## src/rtl/reset_seq_pkg.sv

```systemverilog
// -----------------------------------------------------------------------------
// reset_seq_pkg
// Shared definitions for the reset sequencer: FSM state encoding and the
// width of the stretch / peripheral-delay counter.
// -----------------------------------------------------------------------------
package reset_seq_pkg;

    // Counter width; bounds STRETCH_CYCLES and PERIPH_DELAY to 1..65535.
    localparam int CNT_W = 16;

    // State encodings, also driven out on the debug port.
    localparam logic [2:0] ENC_RESET     = 3'd0;
    localparam logic [2:0] ENC_WAIT_LOCK = 3'd1;
    localparam logic [2:0] ENC_STRETCH   = 3'd2;
    localparam logic [2:0] ENC_PERIPH    = 3'd3;
    localparam logic [2:0] ENC_RUN       = 3'd4;

    typedef enum logic [2:0] {
        ST_RESET     = ENC_RESET,
        ST_WAIT_LOCK = ENC_WAIT_LOCK,
        ST_STRETCH   = ENC_STRETCH,
        ST_PERIPH    = ENC_PERIPH,
        ST_RUN       = ENC_RUN
    } state_t;

endpackage

```

## src/rtl/sync_ff.sv

```systemverilog
// -----------------------------------------------------------------------------
// sync_ff
// Parameterised-depth flip-flop synchroniser with asynchronous active-high
// clear. Every stage clears to 0.
//
// Ports:
//   clk  in   destination clock
//   clr  in   asynchronous clear, active high
//   d    in   asynchronous input
//   q    out  synchronised output (DEPTH clk edges of latency)
// -----------------------------------------------------------------------------
module sync_ff #(
    parameter int DEPTH = 2
) (
    input  logic clk,
    input  logic clr,
    input  logic d,
    output logic q
);

    logic [DEPTH-1:0] stages_q;
    logic [DEPTH-1:0] stages_d;

    always_comb begin
        stages_d = {stages_q[DEPTH-2:0], d};
    end

    // NOTE: state registers use non-blocking assignments so every flop samples
    // the pre-edge value of its neighbour; blocking here would collapse the
    // chain into a single stage in simulation.
    always_ff @(posedge clk or posedge clr) begin
        if (clr) begin
            stages_q <= '0;
        end else begin
            stages_q <= stages_d;
        end
    end

    assign q = stages_q[DEPTH-1];

endmodule

```

## src/rtl/reset_sequencer.sv

```systemverilog
// -----------------------------------------------------------------------------
// reset_sequencer
// Sequences core and peripheral reset release after the clock generator
// reports lock: RESET -> WAIT_LOCK -> STRETCH -> PERIPH -> RUN.
// Optional feature macro: RESET_SEQ_LOCK_LOSS_EN -- when defined, loss of lock
// in RUN re-enters WAIT_LOCK and is counted (saturating at 255); when
// undefined RUN is terminal until reset_async and lock_loss_cnt is 0.
//
// Ports:
//   clk            in   system clock
//   reset_async    in   asynchronous active-high reset
//   clk_locked     in   clock-generator lock flag, asynchronous to clk
//   rst_core       out  active-high core reset, synchronous release
//   rst_periph     out  active-high peripheral reset, synchronous release
//   ready          out  high only in RUN
//   state          out  current FSM state (debug)
//   lock_loss_cnt  out  lock losses seen in RUN
// -----------------------------------------------------------------------------
module reset_sequencer
    import reset_seq_pkg::*;
#(
    parameter int SYNC_STAGES    = 2,
    parameter int STRETCH_CYCLES = 16,
    parameter int PERIPH_DELAY   = 8
) (
    input  logic       clk,
    input  logic       reset_async,
    input  logic       clk_locked,
    output logic       rst_core,
    output logic       rst_periph,
    output logic       ready,
    output logic [2:0] state,
    output logic [7:0] lock_loss_cnt
);

    localparam logic [CNT_W-1:0] STRETCH_LAST = CNT_W'(STRETCH_CYCLES - 1);
    localparam logic [CNT_W-1:0] PERIPH_LAST  = CNT_W'(PERIPH_DELAY - 1);

    logic lock_s;
    logic release_s;     // rises SYNC_STAGES edges after reset_async falls
    logic run_lock_lost;

    state_t           state_q, state_d;
    logic [CNT_W-1:0] cnt_q, cnt_d;
    logic             rst_core_q, rst_core_d;
    logic             rst_periph_q, rst_periph_d;
    logic             ready_q, ready_d;

    sync_ff #(.DEPTH(SYNC_STAGES)) u_lock_sync (
        .clk (clk),
        .clr (reset_async),
        .d   (clk_locked),
        .q   (lock_s)
    );

    // Clears to 0 and fills with 1, so the internal release signal is the
    // inverse of the conventional "reset still active" synchroniser output.
    sync_ff #(.DEPTH(SYNC_STAGES)) u_release_sync (
        .clk (clk),
        .clr (reset_async),
        .d   (1'b1),
        .q   (release_s)
    );

`ifdef RESET_SEQ_LOCK_LOSS_EN
    logic [7:0] lock_loss_cnt_q, lock_loss_cnt_d;

    assign run_lock_lost = (state_q == ST_RUN) && !lock_s;

    always_comb begin
        lock_loss_cnt_d = lock_loss_cnt_q;
        if (run_lock_lost && (lock_loss_cnt_q != 8'hFF)) begin
            lock_loss_cnt_d = lock_loss_cnt_q + 8'd1;
        end
    end

    always_ff @(posedge clk or posedge reset_async) begin
        if (reset_async) begin
            lock_loss_cnt_q <= 8'd0;
        end else begin
            lock_loss_cnt_q <= lock_loss_cnt_d;
        end
    end

    assign lock_loss_cnt = lock_loss_cnt_q;
`else
    assign run_lock_lost = 1'b0;
    assign lock_loss_cnt = 8'd0;
`endif

    // NOTE: every signal assigned in this block gets a default first, so no
    // path through the case can leave one unassigned and infer a latch.
    always_comb begin
        state_d = state_q;
        cnt_d   = cnt_q;

        unique case (state_q)
            ST_RESET: begin
                if (release_s) begin
                    state_d = ST_WAIT_LOCK;
                end
            end
            ST_WAIT_LOCK: begin
                if (lock_s) begin
                    state_d = ST_STRETCH;
                    cnt_d   = '0;
                end
            end
            ST_STRETCH: begin
                if (!lock_s) begin
                    state_d = ST_WAIT_LOCK;
                    cnt_d   = '0;
                end else if (cnt_q == STRETCH_LAST) begin
                    state_d = ST_PERIPH;
                    cnt_d   = '0;
                end else begin
                    cnt_d = cnt_q + CNT_W'(1);
                end
            end
            ST_PERIPH: begin
                if (!lock_s) begin
                    state_d = ST_WAIT_LOCK;
                    cnt_d   = '0;
                end else if (cnt_q == PERIPH_LAST) begin
                    state_d = ST_RUN;
                    cnt_d   = '0;
                end else begin
                    cnt_d = cnt_q + CNT_W'(1);
                end
            end
            ST_RUN: begin
                if (run_lock_lost) begin
                    state_d = ST_WAIT_LOCK;
                end
            end
            default: begin
                state_d = ST_RESET;
                cnt_d   = '0;
            end
        endcase

        // Decoded from the next state so the registered outputs move on the
        // same edge as the state; rst_periph covers a superset of rst_core.
        rst_core_d   = (state_d == ST_RESET) || (state_d == ST_WAIT_LOCK) ||
                       (state_d == ST_STRETCH);
        rst_periph_d = (state_d != ST_RUN);
        ready_d      = (state_d == ST_RUN);
    end

    always_ff @(posedge clk or posedge reset_async) begin
        if (reset_async) begin
            state_q      <= ST_RESET;
            cnt_q        <= '0;
            rst_core_q   <= 1'b1;
            rst_periph_q <= 1'b1;
            ready_q      <= 1'b0;
        end else begin
            state_q      <= state_d;
            cnt_q        <= cnt_d;
            rst_core_q   <= rst_core_d;
            rst_periph_q <= rst_periph_d;
            ready_q      <= ready_d;
        end
    end

    assign rst_core   = rst_core_q;
    assign rst_periph = rst_periph_q;
    assign ready      = ready_q;
    assign state      = state_q;

endmodule
```

## config.mk

```make
export PLATFORM = ihp-sg13g2
export DESIGN_NAME = reset_sequencer
export DESIGN_NICKNAME = d
export VERILOG_FILES = /design/src/rtl/reset_seq_pkg.sv /design/src/rtl/sync_ff.sv /design/src/rtl/reset_sequencer.sv
export SDC_FILE = /design/constraint.sdc
export NUM_CORES = 1
export LEC_CHECK = 0
export BUFFER_PORTS_ARGS = -buffer_cell sg13g2_buf_2
export CAP_MARGIN = 5
export CORE_MARGIN = 18
export CORE_UTILIZATION = 57
export CTS_CLUSTER_DIAMETER = 150
export DETAILED_ROUTE_END_ITERATION = 16
export GPL_TIMING_DRIVEN = 0
export PLACE_DENSITY_LB_ADDON = 0.2
export REMOVE_ABC_BUFFERS = 1
export SLEW_MARGIN = 25
export SYNTH_ARGS = -nofsm -noshare
export SYNTH_HDL_FRONTEND = slang
export SYNTH_SLANG_ARGS = --single-unit
```

## constraint.sdc

```tcl
create_clock -name clk -period 1.5 [get_ports clk]
set_input_delay 0 -clock clk [delete_from_list [all_inputs] [get_ports clk]]
set_output_delay 0 -clock clk [all_outputs]
set_load 0.05 [all_outputs]
```

After elaboration in Yosys (flattened, before gate mapping):

Cells that the tools add are included.

* register bits: 26
* input bits: 3
* output and inout bits: 14

* add/subtract/negate cells: 1
* eq/ne operators: 11
* muxes and demuxes: 13
* bitwise gates (word level): 1
* reductions and logical operators: 6

Operators with widths (count)
* $mux 16: 5
* $pmux 16 s4: 1
* $mux 3: 6
* $add 16x1->16 const B: 1
* $eq 16x3->1 const B: 1
* $eq 16x4->1 const B: 1
* $pmux 3 s5: 1
* $eq 3x2->1 const B: 3
* $eq 3x1->1 const B: 2
* $eq 3x3->1 const B: 2
* $logic_not 3->1: 2
* $ne 3x3->1 const B: 1
* $logic_or 1x1->1: 2
* $ne 2x1->1 const B: 1
* $reduce_and 2->1: 1
* $reduce_or 2->1: 1
* $not 1->1: 1

Depth between registers and ports, before layout:

Gate-level depths: netlist of run 1.

* depth in word-level cells: 7
* depth in mapped cells: 6
* mapped depth without buffers: 4

By module:

From an unflattened synthesis of run 1, not the netlist that was laid out.

* cells, all modules: 161
* area total of the unflattened synthesis: 2474.7 um2

By module, submodules not included
* reset_sequencer: instances 1, cells an instance 155, area each 2264.3 um2, sequential area each 1028.8 um2
* sync_ff: instances 2, cells an instance 3, area each 105.2 um2, sequential area each 98.0 um2

Least setup slack after synthesis of run 1:

OpenSTA, ideal clock, no wires.

* kind: register to register
* from: reg state_q[0], in the netlist state[0]
* to: reg cnt_q[10]
* arrival: 0.993 ns
* required time: 1.378 ns
* slack: 0.385 ns
* cell stages (with the launch flop): 6
* period minus slack after synthesis: 1.115 ns
* path through: dfrbpq_1 -> o21ai_1 -> and2_1 -> buf_1 -> nor4_1 -> mux2_1

* word-level cells in the longest chain between the ends: 4
* elaborated cells on any way between the ends: 10

Ends and longest elaborated chain
* start: declaration: RTL line reset_sequencer.sv:43 `state_t state_q, state_d;`
* start signal: assignment: RTL line reset_sequencer.sv:158 `state_q <= state_d;`
* parallel branches: the longest is 4 deep, another holds $pmux 16 s4
* end signal: assignment: RTL line reset_sequencer.sv:159 `cnt_q <= cnt_d;`
* end: declaration: RTL line reset_sequencer.sv:44 `logic [CNT_W-1:0] cnt_q, cnt_d;`

Several ways; the timed one is not identified.
A chain may end at the register's enable or synchronous reset.

Worst setup path in the final report of run 1:

* from: reg cnt_q[0]
* to: reg cnt_q[13]

* word-level cells in the longest chain between the ends: 4
* elaborated cells on any way between the ends: 8

Ends and longest elaborated chain
* $add 16x1->16, or another cell as far along: RTL line reset_sequencer.sv:117, reset_sequencer.sv:128
* $mux 16, on equally long branches: RTL line reset_sequencer.sv:113, reset_sequencer.sv:124
* $mux 16, on equally long branches: RTL line reset_sequencer.sv:110, reset_sequencer.sv:121
* $pmux 16 s4 (*): RTL line reset_sequencer.sv:97 `unique case (state_q)`

Every way passes the cells marked *; elsewhere a longest branch is shown, timed or not.

==> results by group, run 1 <==
Cells and area
  – Commonest cells after routing, fill and taps aside: dfrbpq_1 (25), inv_1 (16), o21ai_1 (14)
  – Growth of design area from synthesis to finish: 6.667%
  – Most frequent standard cell in the layout excluding fill and tap cells: dfrbpq_1
  – Area of the multi-input gates: 1029 um^2
  – Antenna Cells: 0
  – Fill cells: 218
  – Sequential cell area in the final layout: approximately 1200 um^2
  – Ratio of cells with drive above 1 in the final layout: 0.09770
  – Nets: 176

Hold path
  – Endpoint of the worst hold path: u_release_sync.stages_q[1]
  – Worst hold-check path type: reg2reg
  – Worst hold path startpoint: u_release_sync.stages_q[0]
  – Count of cells along the worst hold path: 0

Floorplan
  – Tapcells inserted: 0
  – Number of core rows: 17
  – Number of top-level pins: 17
  – Vert. Die Dim: 101.6 um
  – Die area: 10310 um^2
  – Die X-Extent: 101.6 um
  – Initial standard-cell utilization of the core: 0.5839
  – Area inside the core boundary: 4195 um^2

Critical path
  – Worst Path Class, Setup: reg2reg
  – Startpoint type of the worst setup path: register
  – Cell class contributing the biggest share of worst-path delay: simple AND/OR/NAND/NOR gates
  – Delay of the slowest critical-path stage: 0.34 ns
  – Capture point of the worst reg-to-reg path: cnt_q[13]
  – CP Capture Type: register
  – Number of buffer and inverter stages on the critical path: 0
  – Origin of the critical flop-to-flop path: cnt_q[0]
  – Depth of the worst register-to-register path: 4
  – CP max stage cell: nand4_1
  – Series of cell instances along the critical path: nand4_1 -> nor4_2 -> and4_1 -> a21o_1
  – Critical path required time: between 1.5 and 2 ns
  – Arrival time of data at the critical path endpoint: 1.38 ns
  – R2R setup slack: about 0.21 ns
  – Critical path peak fanout: 8

Global routing
  – Vias in the first global route: 1030
  – Gr usage total: 0.05488
  – Wire length of the first global-routing pass: approximately 6.3 mm
  – Pin count of the biggest net entering global routing: 9
  – Antenna violations before repair: 0
  – Total grt overflow: 0

Yosys
  – Syn Area/Cell: 15.80 um^2
  – Count of state elements after synthesis: 25
  – Ranking of synthesized cells by area: dfrbpq_1 (50%), o21ai_1 (5.2%), buf_1 (4.1%)
  – Syn Std Cell Area: 2449 um^2
  – Distinct cells, synth: 29
  – Top-area cell type share of the netlist area: 0.5000
  – Dominant cell type by area after synthesis: dfrbpq_1
  – Synthesized instance count: 155
  – Commonest register cell after synthesis: dfrbpq_1
  – Yosys warns: 1
  – Sequential area share after synthesis: 0.5000

Timing
  – Setup violation total in the final timing report: 0
  – Total negative slack for setup checks: 0 ns
  – Share of the clock period used by the worst path after layout: 0.8603
  – Achievable clock frequency: 775.0 MHz
  – Unrepaired setup endpoints after global routing: false
  – Slew headroom: 0.8677
  – Crit path setup slack, layout: 0.2096 ns
  – Slew Limit Fails: 0
  – Final hold violation count: 0
  – Number of max-fanout violations in the final report: 0
  – Least-Margin Pin Slew: 0.3317 ns
  – Final critical delay including setup and external delays: 1.290 ns
  – Maximum clock skew at final layout: 0.004242 ns

Job
  – Maxcap violations: 0

Placement
  – Number of I/O port buffers: 8
  – Worst slack at placement: 0.2499 ns
  – Post-DP HPWL: 2.960 mm
  – Gp weighted congestion: 0.4735

Power and ir drop
  – Worst-case vdd ir drop: between 0.005 and 0.006 V
  – Switch share: 0.2577
  – Leakage Power: 0.1087 uW
  – Internal Power: between 1000 and 1500 uW
  – Switching power: between 300 and 400 uW
  – Comb pwr share: 0.192
  – Share of total power in sequential cells: 0.663
  – Clock share of power: 0.145
  – Ratio of total power to cell area: 571.2 nW/um^2

Routing
  – Avg WL per Cell: between 20 and 25 um
  – DRC marker count from the first detailed-route iteration: 60
  – DRC errors left: 0
  – Detail Route Antenna Nets: 0
  – 1st-pass router iterations: 4
  – Routed via count divided by cell count: around 6.1
  – Detailed-route via count: about 1100
  – Total wire length after detailed routing: 3.917 mm

Clocking
  – H-tree depth: 2
  – Source-to-sink clock delay at the later pin of the worst-skew pair: approximately 0.2 ns
  – CTS max path bufs: 2
  – Root Buffer: buf_2
  – Clock sink total: 25
  – Post-CTS Repair Setup Buffers: 0
  – CTS buffer count: 5
  – CTS tree: done
  – Clock edge transition at the registers on the reported setup and hold paths: 0.08 ns

Status
  – Outcome: finished, final reports clean
## worst max-delay path by stage
stage	startpoint	endpoint	depth (start not counted)
floorplan	ready	cnt_q[10]	4
global placement	cnt_q[0]	cnt_q[13]	4
detailed placement	cnt_q[0]	cnt_q[13]	4
CTS	cnt_q[0]	cnt_q[13]	4
global route	cnt_q[0]	cnt_q[13]	4
finish	cnt_q[0]	cnt_q[13]	4
## Yosys cell counts (2+ instances only)
library cell,number
nor2b_1,6
and2_1,5
or3_1,3
nor3_1,4
nor4_2,2
dfrbpq_1,25
inv_1,13
nand2b_1,2
mux2_1,5
a21oi_1,7
nand3b_1,2
o21ai_1,14
a22oi_1,5
a21o_1,4
nor4_1,5
nand3_1,4
and4_1,3
buf_1,14
nor2_1,10
nand4_1,3
nand2_1,11
## final cells by class
| class | instances | share of cell area |
|---|---|---|
| Sequential cell | 25 | 0.4687 |
| Tie cell | 9 | 0.02500 |
| Timing Repair Buffer | 19 | 0.06181 |
| Multi-Input combinational cell | 100 | 0.3937 |
| Inverter | 13 | 0.02708 |
| Clock inverter | 3 | 0.006250 |
| Clock buffer | 5 | 0.01736 |
## power groups by stage
stage	logic [uW]	clock network (uW)	registers [uW]
after floorplan	157	0	1040
after global placement	240	0	1020
after detailed placement	286	0	1010
after CTS	288	223	987
after global routing	313	250	989
final	287	216	989
## flip-flops by register name (all words and copies together), names as in the netlist
signal	cells
cnt_q	16
ready	1
rst_periph	1
rst_core	1
state	2
u_lock_sync.stages_q	2
u_release_sync.stages_q	2
## cells by family after synthesis
logic type | share of synthesized area
and+or+nand+nor | 0.2563
AOI/OAI and AO/OA | 0.1266
buffers and inverters | 0.07408
DFF | 0.5000
muxes | 0.03704
other | 0.005926
## metrics by stage
stage | total power (uW) | utilization | instances | hold slack, ns | cell area, um^2
6_report | 1492 | 0.6228 | 174 | 0.2052 | 2613
5_1_grt | 1552 | 0.6228 | 174 | 0.2151 | 2613
4_1_cts | 1497 | 0.6228 | 174 | 0.2068 | 2613
3_5_place_dp | 1291 | 0.6042 | 165 | 0.09584 | 2535
3_3_place_gp | 1256 | 0.5869 | 155 | 0.09163 | 2462
2_1_floorplan | 1198 | - | 147 | 0.03223 | 2390
## metal layers
| layer | GRT usage | up-vias | wire, um |
|---|---|---|---|
| Metal1 | - | 572 | - |
| Metal2 | 0.1517 | 478 | 2221 |
| Metal3 | 0.07811 | 18 | 1614 |
| Metal4 | 0 | 0 | 82 |
| Metal5 | 0 | - | 0 |
## repair_timing
action                                 4_1_cts  5_1_grt
endpoints found under the hold margin        1        0
hold buffers                                 1        0
resized for setup                            0        0
Power figures use the tool's default switching activity.
==> inputs of run 2 (changes only) <==
--- a/config.mk
+++ b/config.mk
@@ -5,10 +5,11 @@
 export SDC_FILE = /design/constraint.sdc
 export NUM_CORES = 1
 export LEC_CHECK = 0
+export ABC_AREA = 1
 export BUFFER_PORTS_ARGS = -buffer_cell sg13g2_buf_2
 export CAP_MARGIN = 5
 export CORE_MARGIN = 18
-export CORE_UTILIZATION = 57
+export CORE_UTILIZATION = 56
 export CTS_CLUSTER_DIAMETER = 150
 export DETAILED_ROUTE_END_ITERATION = 16
 export GPL_TIMING_DRIVEN = 0
==> results by group, run 2 <==
Global routing
  – Antenna violations before repair: 0 (unchanged)
  – Pin count of the biggest net entering global routing: 9 (unchanged)
  – Total grt overflow: 0 (unchanged)
  – Gr usage total: 0.05704 (+0.002163)
  – Vias in the first global route: 1040 (+0.97%)
  – Wire length of the first global-routing pass: 6.033 mm (-4.2%)

Placement
  – Worst slack at placement: 0.1584 ns (-0.09149 ns)
  – Post-DP HPWL: 2.802 mm (-5.3%)
  – Gp weighted congestion: 0.4884 (+3.1%)
  – Number of I/O port buffers: 8 (unchanged)

Floorplan
  – Initial standard-cell utilization of the core: 0.5897 (+0.005785)
  – Number of core rows: 16 (-1)
  – Die X-Extent: 99.28 um (-2.2%)
  – Area inside the core boundary: 3803 um^2 (-9.3%)
  – Tapcells inserted: 0 (unchanged)
  – Number of top-level pins: 17 (unchanged)
  – Vert. Die Dim: 99.28 um (-2.2%)
  – Die area: 9857 um^2 (-4.4%)

Cells and area
  – Growth of design area from synthesis to finish: 7.767%
  – Ratio of cells with drive above 1 in the final layout: 0.09884 (+0.001136)
  – Commonest cells after routing, fill and taps aside: inv_1 (25), dfrbpq_1 (25), nand2_1 (24)
  – Antenna Cells: 0 (unchanged)
  – Nets: 174 (-1.1%)
  – Utilization of the core after routing: 0.6355 (+0.01266)
  – Fill cells: 190 (-13%)
  – Number of flip-flops under the largest register name: 16 (unchanged)
  – Register name with the most flops: cnt_q

Yosys
  – Top-area cell type share of the netlist area: 0.5461 (+0.04610)
  – Synthesized instance count: 152 (-1.9%)
  – Count of state elements after synthesis: 25 (unchanged)
  – Most frequent cell after synthesis: dfrbpq_1
  – Commonest register cell after synthesis: dfrbpq_1
  – Syn Area/Cell: 14.75 um^2 (-6.6%)
  – Sequential area share after synthesis: 0.5461 (+0.04610)
  – Distinct cells, synth: 20 (-31%)
  – Ranking of synthesized cells by instance count: dfrbpq_1 (25), nand2_1 (24), inv_1 (22)
  – Syn Std Cell Area: 2243 um^2 (-8.4%)
  – Dominant cell type by area after synthesis: dfrbpq_1
  – Ranking of synthesized cells by area: dfrbpq_1 (55%), nand2_1 (7.8%), nand3_1 (5.7%)
  – Yosys warns: 1 (unchanged)

Timing
  – Final hold violation count: 0 (unchanged)
  – Crit path setup slack, layout: 0.1599 ns (-0.04969 ns)
  – Maximum clock skew at final layout: 0.005675 ns (+0.001434 ns)
  – Unrepaired setup endpoints after global routing: false
  – Share of the clock period used by the worst path after layout: 0.8934 (+0.03313)
  – Setup violation total in the final timing report: 0 (unchanged)
  – Least-Margin Pin Slew: 0.2354 ns (-0.09633 ns)
  – Hold_ws: 0.1782 ns (-0.02695 ns)
  – Achievable clock frequency: 746.2 MHz (-3.7%)
  – Number of max-fanout violations in the final report: 0 (unchanged)
  – Final critical delay including setup and external delays: 1.340 ns (+0.04969 ns)
  – Slew Limit Fails: 0 (unchanged)
  – Total negative slack for setup checks: 0 ns (unchanged)
  – Slew headroom: 0.9061 (+0.03842)

Critical path
  – Worst Path Class, Setup: reg2reg
  – Depth of the worst register-to-register path: 9 (+5)
  – Startpoint type of the worst setup path: register
  – Capture point of the worst reg-to-reg path: cnt_q[10]
  – R2R setup slack: 0.16 ns (-0.05 ns)
  – Arrival time of data at the critical path endpoint: 1.43 ns (+0.05 ns)
  – Origin of the critical flop-to-flop path: state[0]
  – CP Capture Type: register
  – Critical path peak fanout: 8 (unchanged)
  – Critical path required time: 1.59 ns (about the same)

Power and ir drop
  – Worst-case vdd ir drop: 0.006794 V (+35%)
  – Ratio of total power to cell area: 666.6 nW/um^2 (+17%)
  – Total power of the final layout: 1611 uW (+8.0%)
  – Leakage Power: 0.09739 uW (-10%)

Clocking
  – Source-to-sink clock delay at the later pin of the worst-skew pair: 0.20 ns (about the same)
  – CTS max path bufs: 2 (unchanged)
  – CTS buffer count: 5 (unchanged)
  – Clock edge transition at the registers on the reported setup and hold paths: 0.07 ns (about the same)
  – CTS tree: done
  – Root Buffer: buf_2
  – H-tree depth: 2 (unchanged)
  – Post-CTS Repair Setup Buffers: 0 (unchanged)
  – Clock sink total: 25 (unchanged)

Hold path
  – Worst hold-check path type: in2async

Job
  – Maxcap violations: 0 (unchanged)

Routing
  – DRC marker count from the first detailed-route iteration: 101 (+68%)
  – DRC errors left: 0 (unchanged)
  – Total wire length after detailed routing: 3.593 mm (-8.3%)
  – 1st-pass router iterations: 4 (unchanged)
  – Detailed-route via count: 1027 (-3.8%)
  – Avg WL per Cell: 20.89 um (-7.2%)
  – Detail Route Antenna Nets: 0 (unchanged)
  – Routed via count divided by cell count: 5.971 (-2.7%)

Status
  – Outcome: finished, final reports clean
==> run 2: changes by cell type after synthesis, moves of 5 or more <==
cell,delta
o21ai_1,-8
nand3_1,+10
nor3_1,+7
mux2_1,-5
nand2_1,+13
inv_1,+9
and2_1,-5
==> run 2: cell families after synthesis <==
| logic type | Yosys count | synth area share |
|---|---|---|
| other | 2 | 0.006473 |
| and+or+nand+nor | 77 | 0.2953 |
| buffers and inverters | 32 | 0.08576 |
| DFF | 25 | 0.5461 |
| AOI/OAI and AO/OA | 16 | 0.06631 |
==> run 2: cell type report <==
cell class | count | area (um^2) | share of cell area
Multi-Input combinational cell | 93 | 811.0 | 0.3356
Clock buffer | 5 | 45.36 | 0.01877
Inverter | 22 | 119.8 | 0.04955
Clock inverter | 3 | 16.33 | 0.006757
Timing Repair Buffer | 15 | 134.3 | 0.05556
Tie cell | 9 | 65.32 | 0.02703
Sequential cell | 25 | 1225 | 0.5068
==> run 2: where the power goes <==
group	internal [uW]	total (uW)	switching, uW
clock network	73.0	209	136
logic	99.1	370	271
registers	988	1030	44.2
total	1160	1610	451
==> run 2: through the flow <==
stage                     cells  area (um^2)
after floorplan             149         2221
after global placement      157         2293
after detailed placement    163         2337
after CTS                   172         2415
after global routing        172         2417
final                       172         2417
==> run 2: repair_timing <==
item                                   in CTS  in global routing
endpoints found under the hold margin       1                  0
setup endpoints to repair                   0                  5
hold buffers                                1                  0
resized for setup                           0                  1
==> run 2: how the worst max path moves through the flow <==
stage	start	depth (start not counted)	slack (ns)	to
finish	state[0]	9	0.16	cnt_q[10]
CTS	state[0]	9	0.13	cnt_q[10]
detailed placement	state[0]	9	0.16	cnt_q[10]
floorplan	ready	8	-0.03	cnt_q[7]
global placement	state[0]	8	0.002	cnt_q[2]
global route	state[0]	9	0.03	cnt_q[10]
==> run 2: worst max-delay path, cell delays in order (launching register included) <==
cell	delay, ns
dfrbpq_1	0.26
inv_1	0.07
nor4_1	0.18
nor2_1	0.09
buf_2	0.14
inv_1	0.09
nor2_1	0.12
inv_1	0.14
nand2_1	0.08
a21oi_1	0.06
==> run 2: routing by layer <==
layer,GRT usage,routed length [um],up-vias,share of wire
Metal1,-,-,537,-
Metal2,0.1500,1920,469,0.53
Metal3,0.08546,1571,21,0.44
Metal4,0.001020,101,0,0.028
Metal5,0,0,-,0
==> inputs of run 3 (changes only) <==
--- a/config.mk
+++ b/config.mk
@@ -9,7 +9,7 @@
 export BUFFER_PORTS_ARGS = -buffer_cell sg13g2_buf_2
 export CAP_MARGIN = 5
 export CORE_MARGIN = 18
-export CORE_UTILIZATION = 56
+export CORE_UTILIZATION = 51
 export CTS_CLUSTER_DIAMETER = 150
 export DETAILED_ROUTE_END_ITERATION = 16
 export GPL_TIMING_DRIVEN = 0
==> constraint.sdc (replaced) <==
create_clock -name clk -period 1.08 [get_ports clk]
set_input_delay 0 -clock clk [delete_from_list [all_inputs] [get_ports clk]]
set_output_delay 0 -clock clk [all_outputs]
set_load 0.05 [all_outputs]
==> results by group, run 3 (synthesis gave the netlist of run 2 again) <==
Routing
  – Detailed-route via count: 1234 (+20%)
  – Total wire length after detailed routing: 4.509 mm (+25%)
  – DRC errors left: 0 (unchanged)
  – Detail Route Antenna Nets: 0 (unchanged)
  – Avg WL per Cell: 21.07 um (+0.86%)
  – DRC marker count from the first detailed-route iteration: 84 (-17%)
  – Routed via count divided by cell count: 5.766 (-3.4%)
  – 1st-pass router iterations: 4 (unchanged)

Timing
  – Unrepaired setup endpoints after global routing: true
  – Least-Margin Pin Slew: 0.2342 ns (-0.001219 ns)
  – Number of max-fanout violations in the final report: 0 (unchanged)
  – Slew headroom: 0.9066 (about the same)
  – Maximum clock skew at final layout: 0.009758 ns (+0.004082 ns)
  – Crit path setup slack, layout: -0.1024 ns (-0.2623 ns)
  – Total negative slack for setup checks: -0.6988 ns (-0.6988 ns)
  – Achievable clock frequency: 845.7 MHz (+13%)
  – Final hold violation count: 0 (unchanged)
  – Share of the clock period used by the worst path after layout: 1.095 (+0.2015)
  – Final critical delay including setup and external delays: 1.182 ns (-0.1577 ns)
  – Slew Limit Fails: 0 (unchanged)
  – Setup violation total in the final timing report: 14 (+14)

Global routing
  – Vias in the first global route: 1147 (+10%)
  – Total grt overflow: 0 (unchanged)
  – Wire length of the first global-routing pass: 6.919 mm (+15%)
  – Antenna violations before repair: 0 (unchanged)
  – Pin count of the biggest net entering global routing: 9 (unchanged)
  – Gr usage total: 0.05867 (+0.001623)

Critical path
  – Worst Path Class, Setup: reg2reg
  – Arrival time of data at the critical path endpoint: 1.27 ns (-0.16 ns)
  – Origin of the critical flop-to-flop path: cnt_q[0]
  – Delay of the slowest critical-path stage: 0.22 ns (-0.04 ns)
  – Series of cell instances along the critical path: nand3_1 -> nor3_2 -> nand3_1 -> buf_4 -> nor3_2 -> nand3_1 -> nand2_1 -> nor2b_2
  – Critical path peak fanout: 5 (-3)
  – Critical path required time: 1.17 ns (-0.42 ns)
  – CP Capture Type: register
  – Startpoint type of the worst setup path: register
  – Most prevalent standard cell on the critical path: nand3_1
  – Capture point of the worst reg-to-reg path: cnt_q[15]
  – Depth of the worst register-to-register path: 8 (-1)
  – Critical Path Start: cnt_q[0]
  – R2R setup slack: -0.10 ns (-0.26 ns)
  – CP max stage cell: dfrbpq_2

Floorplan
  – Number of core rows: 17 (+1)
  – Number of top-level pins: 17 (unchanged)
  – Die X-Extent: 102.3 um (+3.1%)
  – Die area: 10470 um^2 (+6.2%)
  – Area inside the core boundary: 4226 um^2 (+11%)
  – Tapcells inserted: 0 (unchanged)
  – Initial standard-cell utilization of the core: 0.5307 (-0.05899)
  – Vert. Die Dim: 102.3 um (+3.1%)

Cells and area
  – Antenna Cells: 0 (unchanged)
  – Most frequent standard cell in the layout excluding fill and tap cells: buf_1
  – Number of flip-flops under the largest register name: 16 (unchanged)
  – Fill cells: 201 (+5.8%)
  – Ratio of cells with drive above 1 in the final layout: 0.3224 (+0.2236)
  – Register name with the most flops: cnt_q
  – Growth of design area from synthesis to finish: 31.63%
  – Commonest cells after routing, fill and taps aside: buf_1 (37), nand2_1 (20), buf_2 (20)
  – Nets: 216 (+24%)
  – Utilization of the core after routing: 0.6986 (+0.06309)
  – Post-route non-filler standard cell count: 214 (+24%)

Hold path
  – Worst hold-check path type: in2async

Placement
  – Number of cells after detailed placement: 163 (unchanged)
  – Gp weighted congestion: 0.4772 (-2.3%)
  – Number of I/O port buffers: 8 (unchanged)
  – Post-DP HPWL: 2.630 mm (-6.1%)

Job
  – Maxcap violations: 0 (unchanged)

Power and ir drop
  – Total power of the final layout: 2487 uW (+54%)
  – Worst-case vdd ir drop: 0.01221 V (+80%)
  – Ratio of total power to cell area: 842.3 nW/um^2 (+26%)
  – Leakage Power: 0.09648 uW (-0.94%)

Clocking
  – CTS buffer count: 5 (unchanged)
  – Source-to-sink clock delay at the later pin of the worst-skew pair: 0.21 ns (about the same)
  – Clock sink total: 25 (unchanged)
  – Clock edge transition at the registers on the reported setup and hold paths: 0.07 ns (about the same)
  – Root Buffer: buf_2
  – H-tree depth: 2 (unchanged)
  – CTS max path bufs: 2 (unchanged)
  – CTS tree: done

Status
  – Violations in the final reports: setup timing
  – Outcome: complete, but fails checks
run 3: changes by cell type in the layout (fill, tap and decap cells not counted), sizes merged:
cell	delta
buf	+42
run 3: stage by stage:
step	setup slack [ns]	area [um^2]	hold slack [ns]
5_1_grt	-0.2116	2952	0.1609
2_1_floorplan	-0.4459	2221	0.03223
4_1_cts	-0.06943	2762	0.1748
3_5_place_dp	-0.2505	2337	0.09344
3_3_place_gp	-0.4165	2293	0.09104
6_report	-0.1024	2952	0.1661
run 3: cell type report:
type	count	area, um^2	share of cell area
Timing Repair Buffer	57	497.1	0.1684
Clock inverter	3	16.33	0.005532
Multi-Input combinational cell	93	941.7	0.3190
Sequential cell	25	1243	0.4210
Clock buffer	5	45.36	0.01537
Tie cell	9	65.32	0.02213
Inverter	22	143.3	0.04856
run 3: worst max path at each step:
stage | endpoint | cells past startpoint
5_1_grt | cnt_q[15] | 8
3_5_place_dp | cnt_q[10] | 9
3_3_place_gp | cnt_q[2] | 8
6_report | cnt_q[15] | 8
4_1_cts | cnt_q[15] | 8
2_1_floorplan | cnt_q[7] | 8
run 3: metal layers:
| metal | vias up | routed length (um) | GRT usage |
|---|---|---|---|
| Metal1 | 619 | - | - |
| Metal4 | 0 | 380 | 0.007003 |
| Metal3 | 59 | 1684 | 0.07948 |
| Metal2 | 556 | 2444 | 0.1606 |
| Metal5 | - | 0 | 0 |
run 3: power breakdown:
group	switching (uW)	internal, uW
clock	194	102
combinational	496	260
sequential	48.3	1390
run 3: timing repair:
| item | CTS | global route |
|---|---|---|
| setup endpoints to repair | 15 | 19 |
| hold buffers | 1 | 0 |
| resized for setup | 25 | 32 |
| hold endpoints to repair | 1 | 0 |
| setup buffers | 34 | 11 |
| pin swaps | 13 | 18 |
run 3: critical path: cells and delay by family (launching register included):
family,cells,cell delay (ns)
buffers and inverters,1,0.10
DFF,1,0.22
and+or+nand+nor,7,0.75
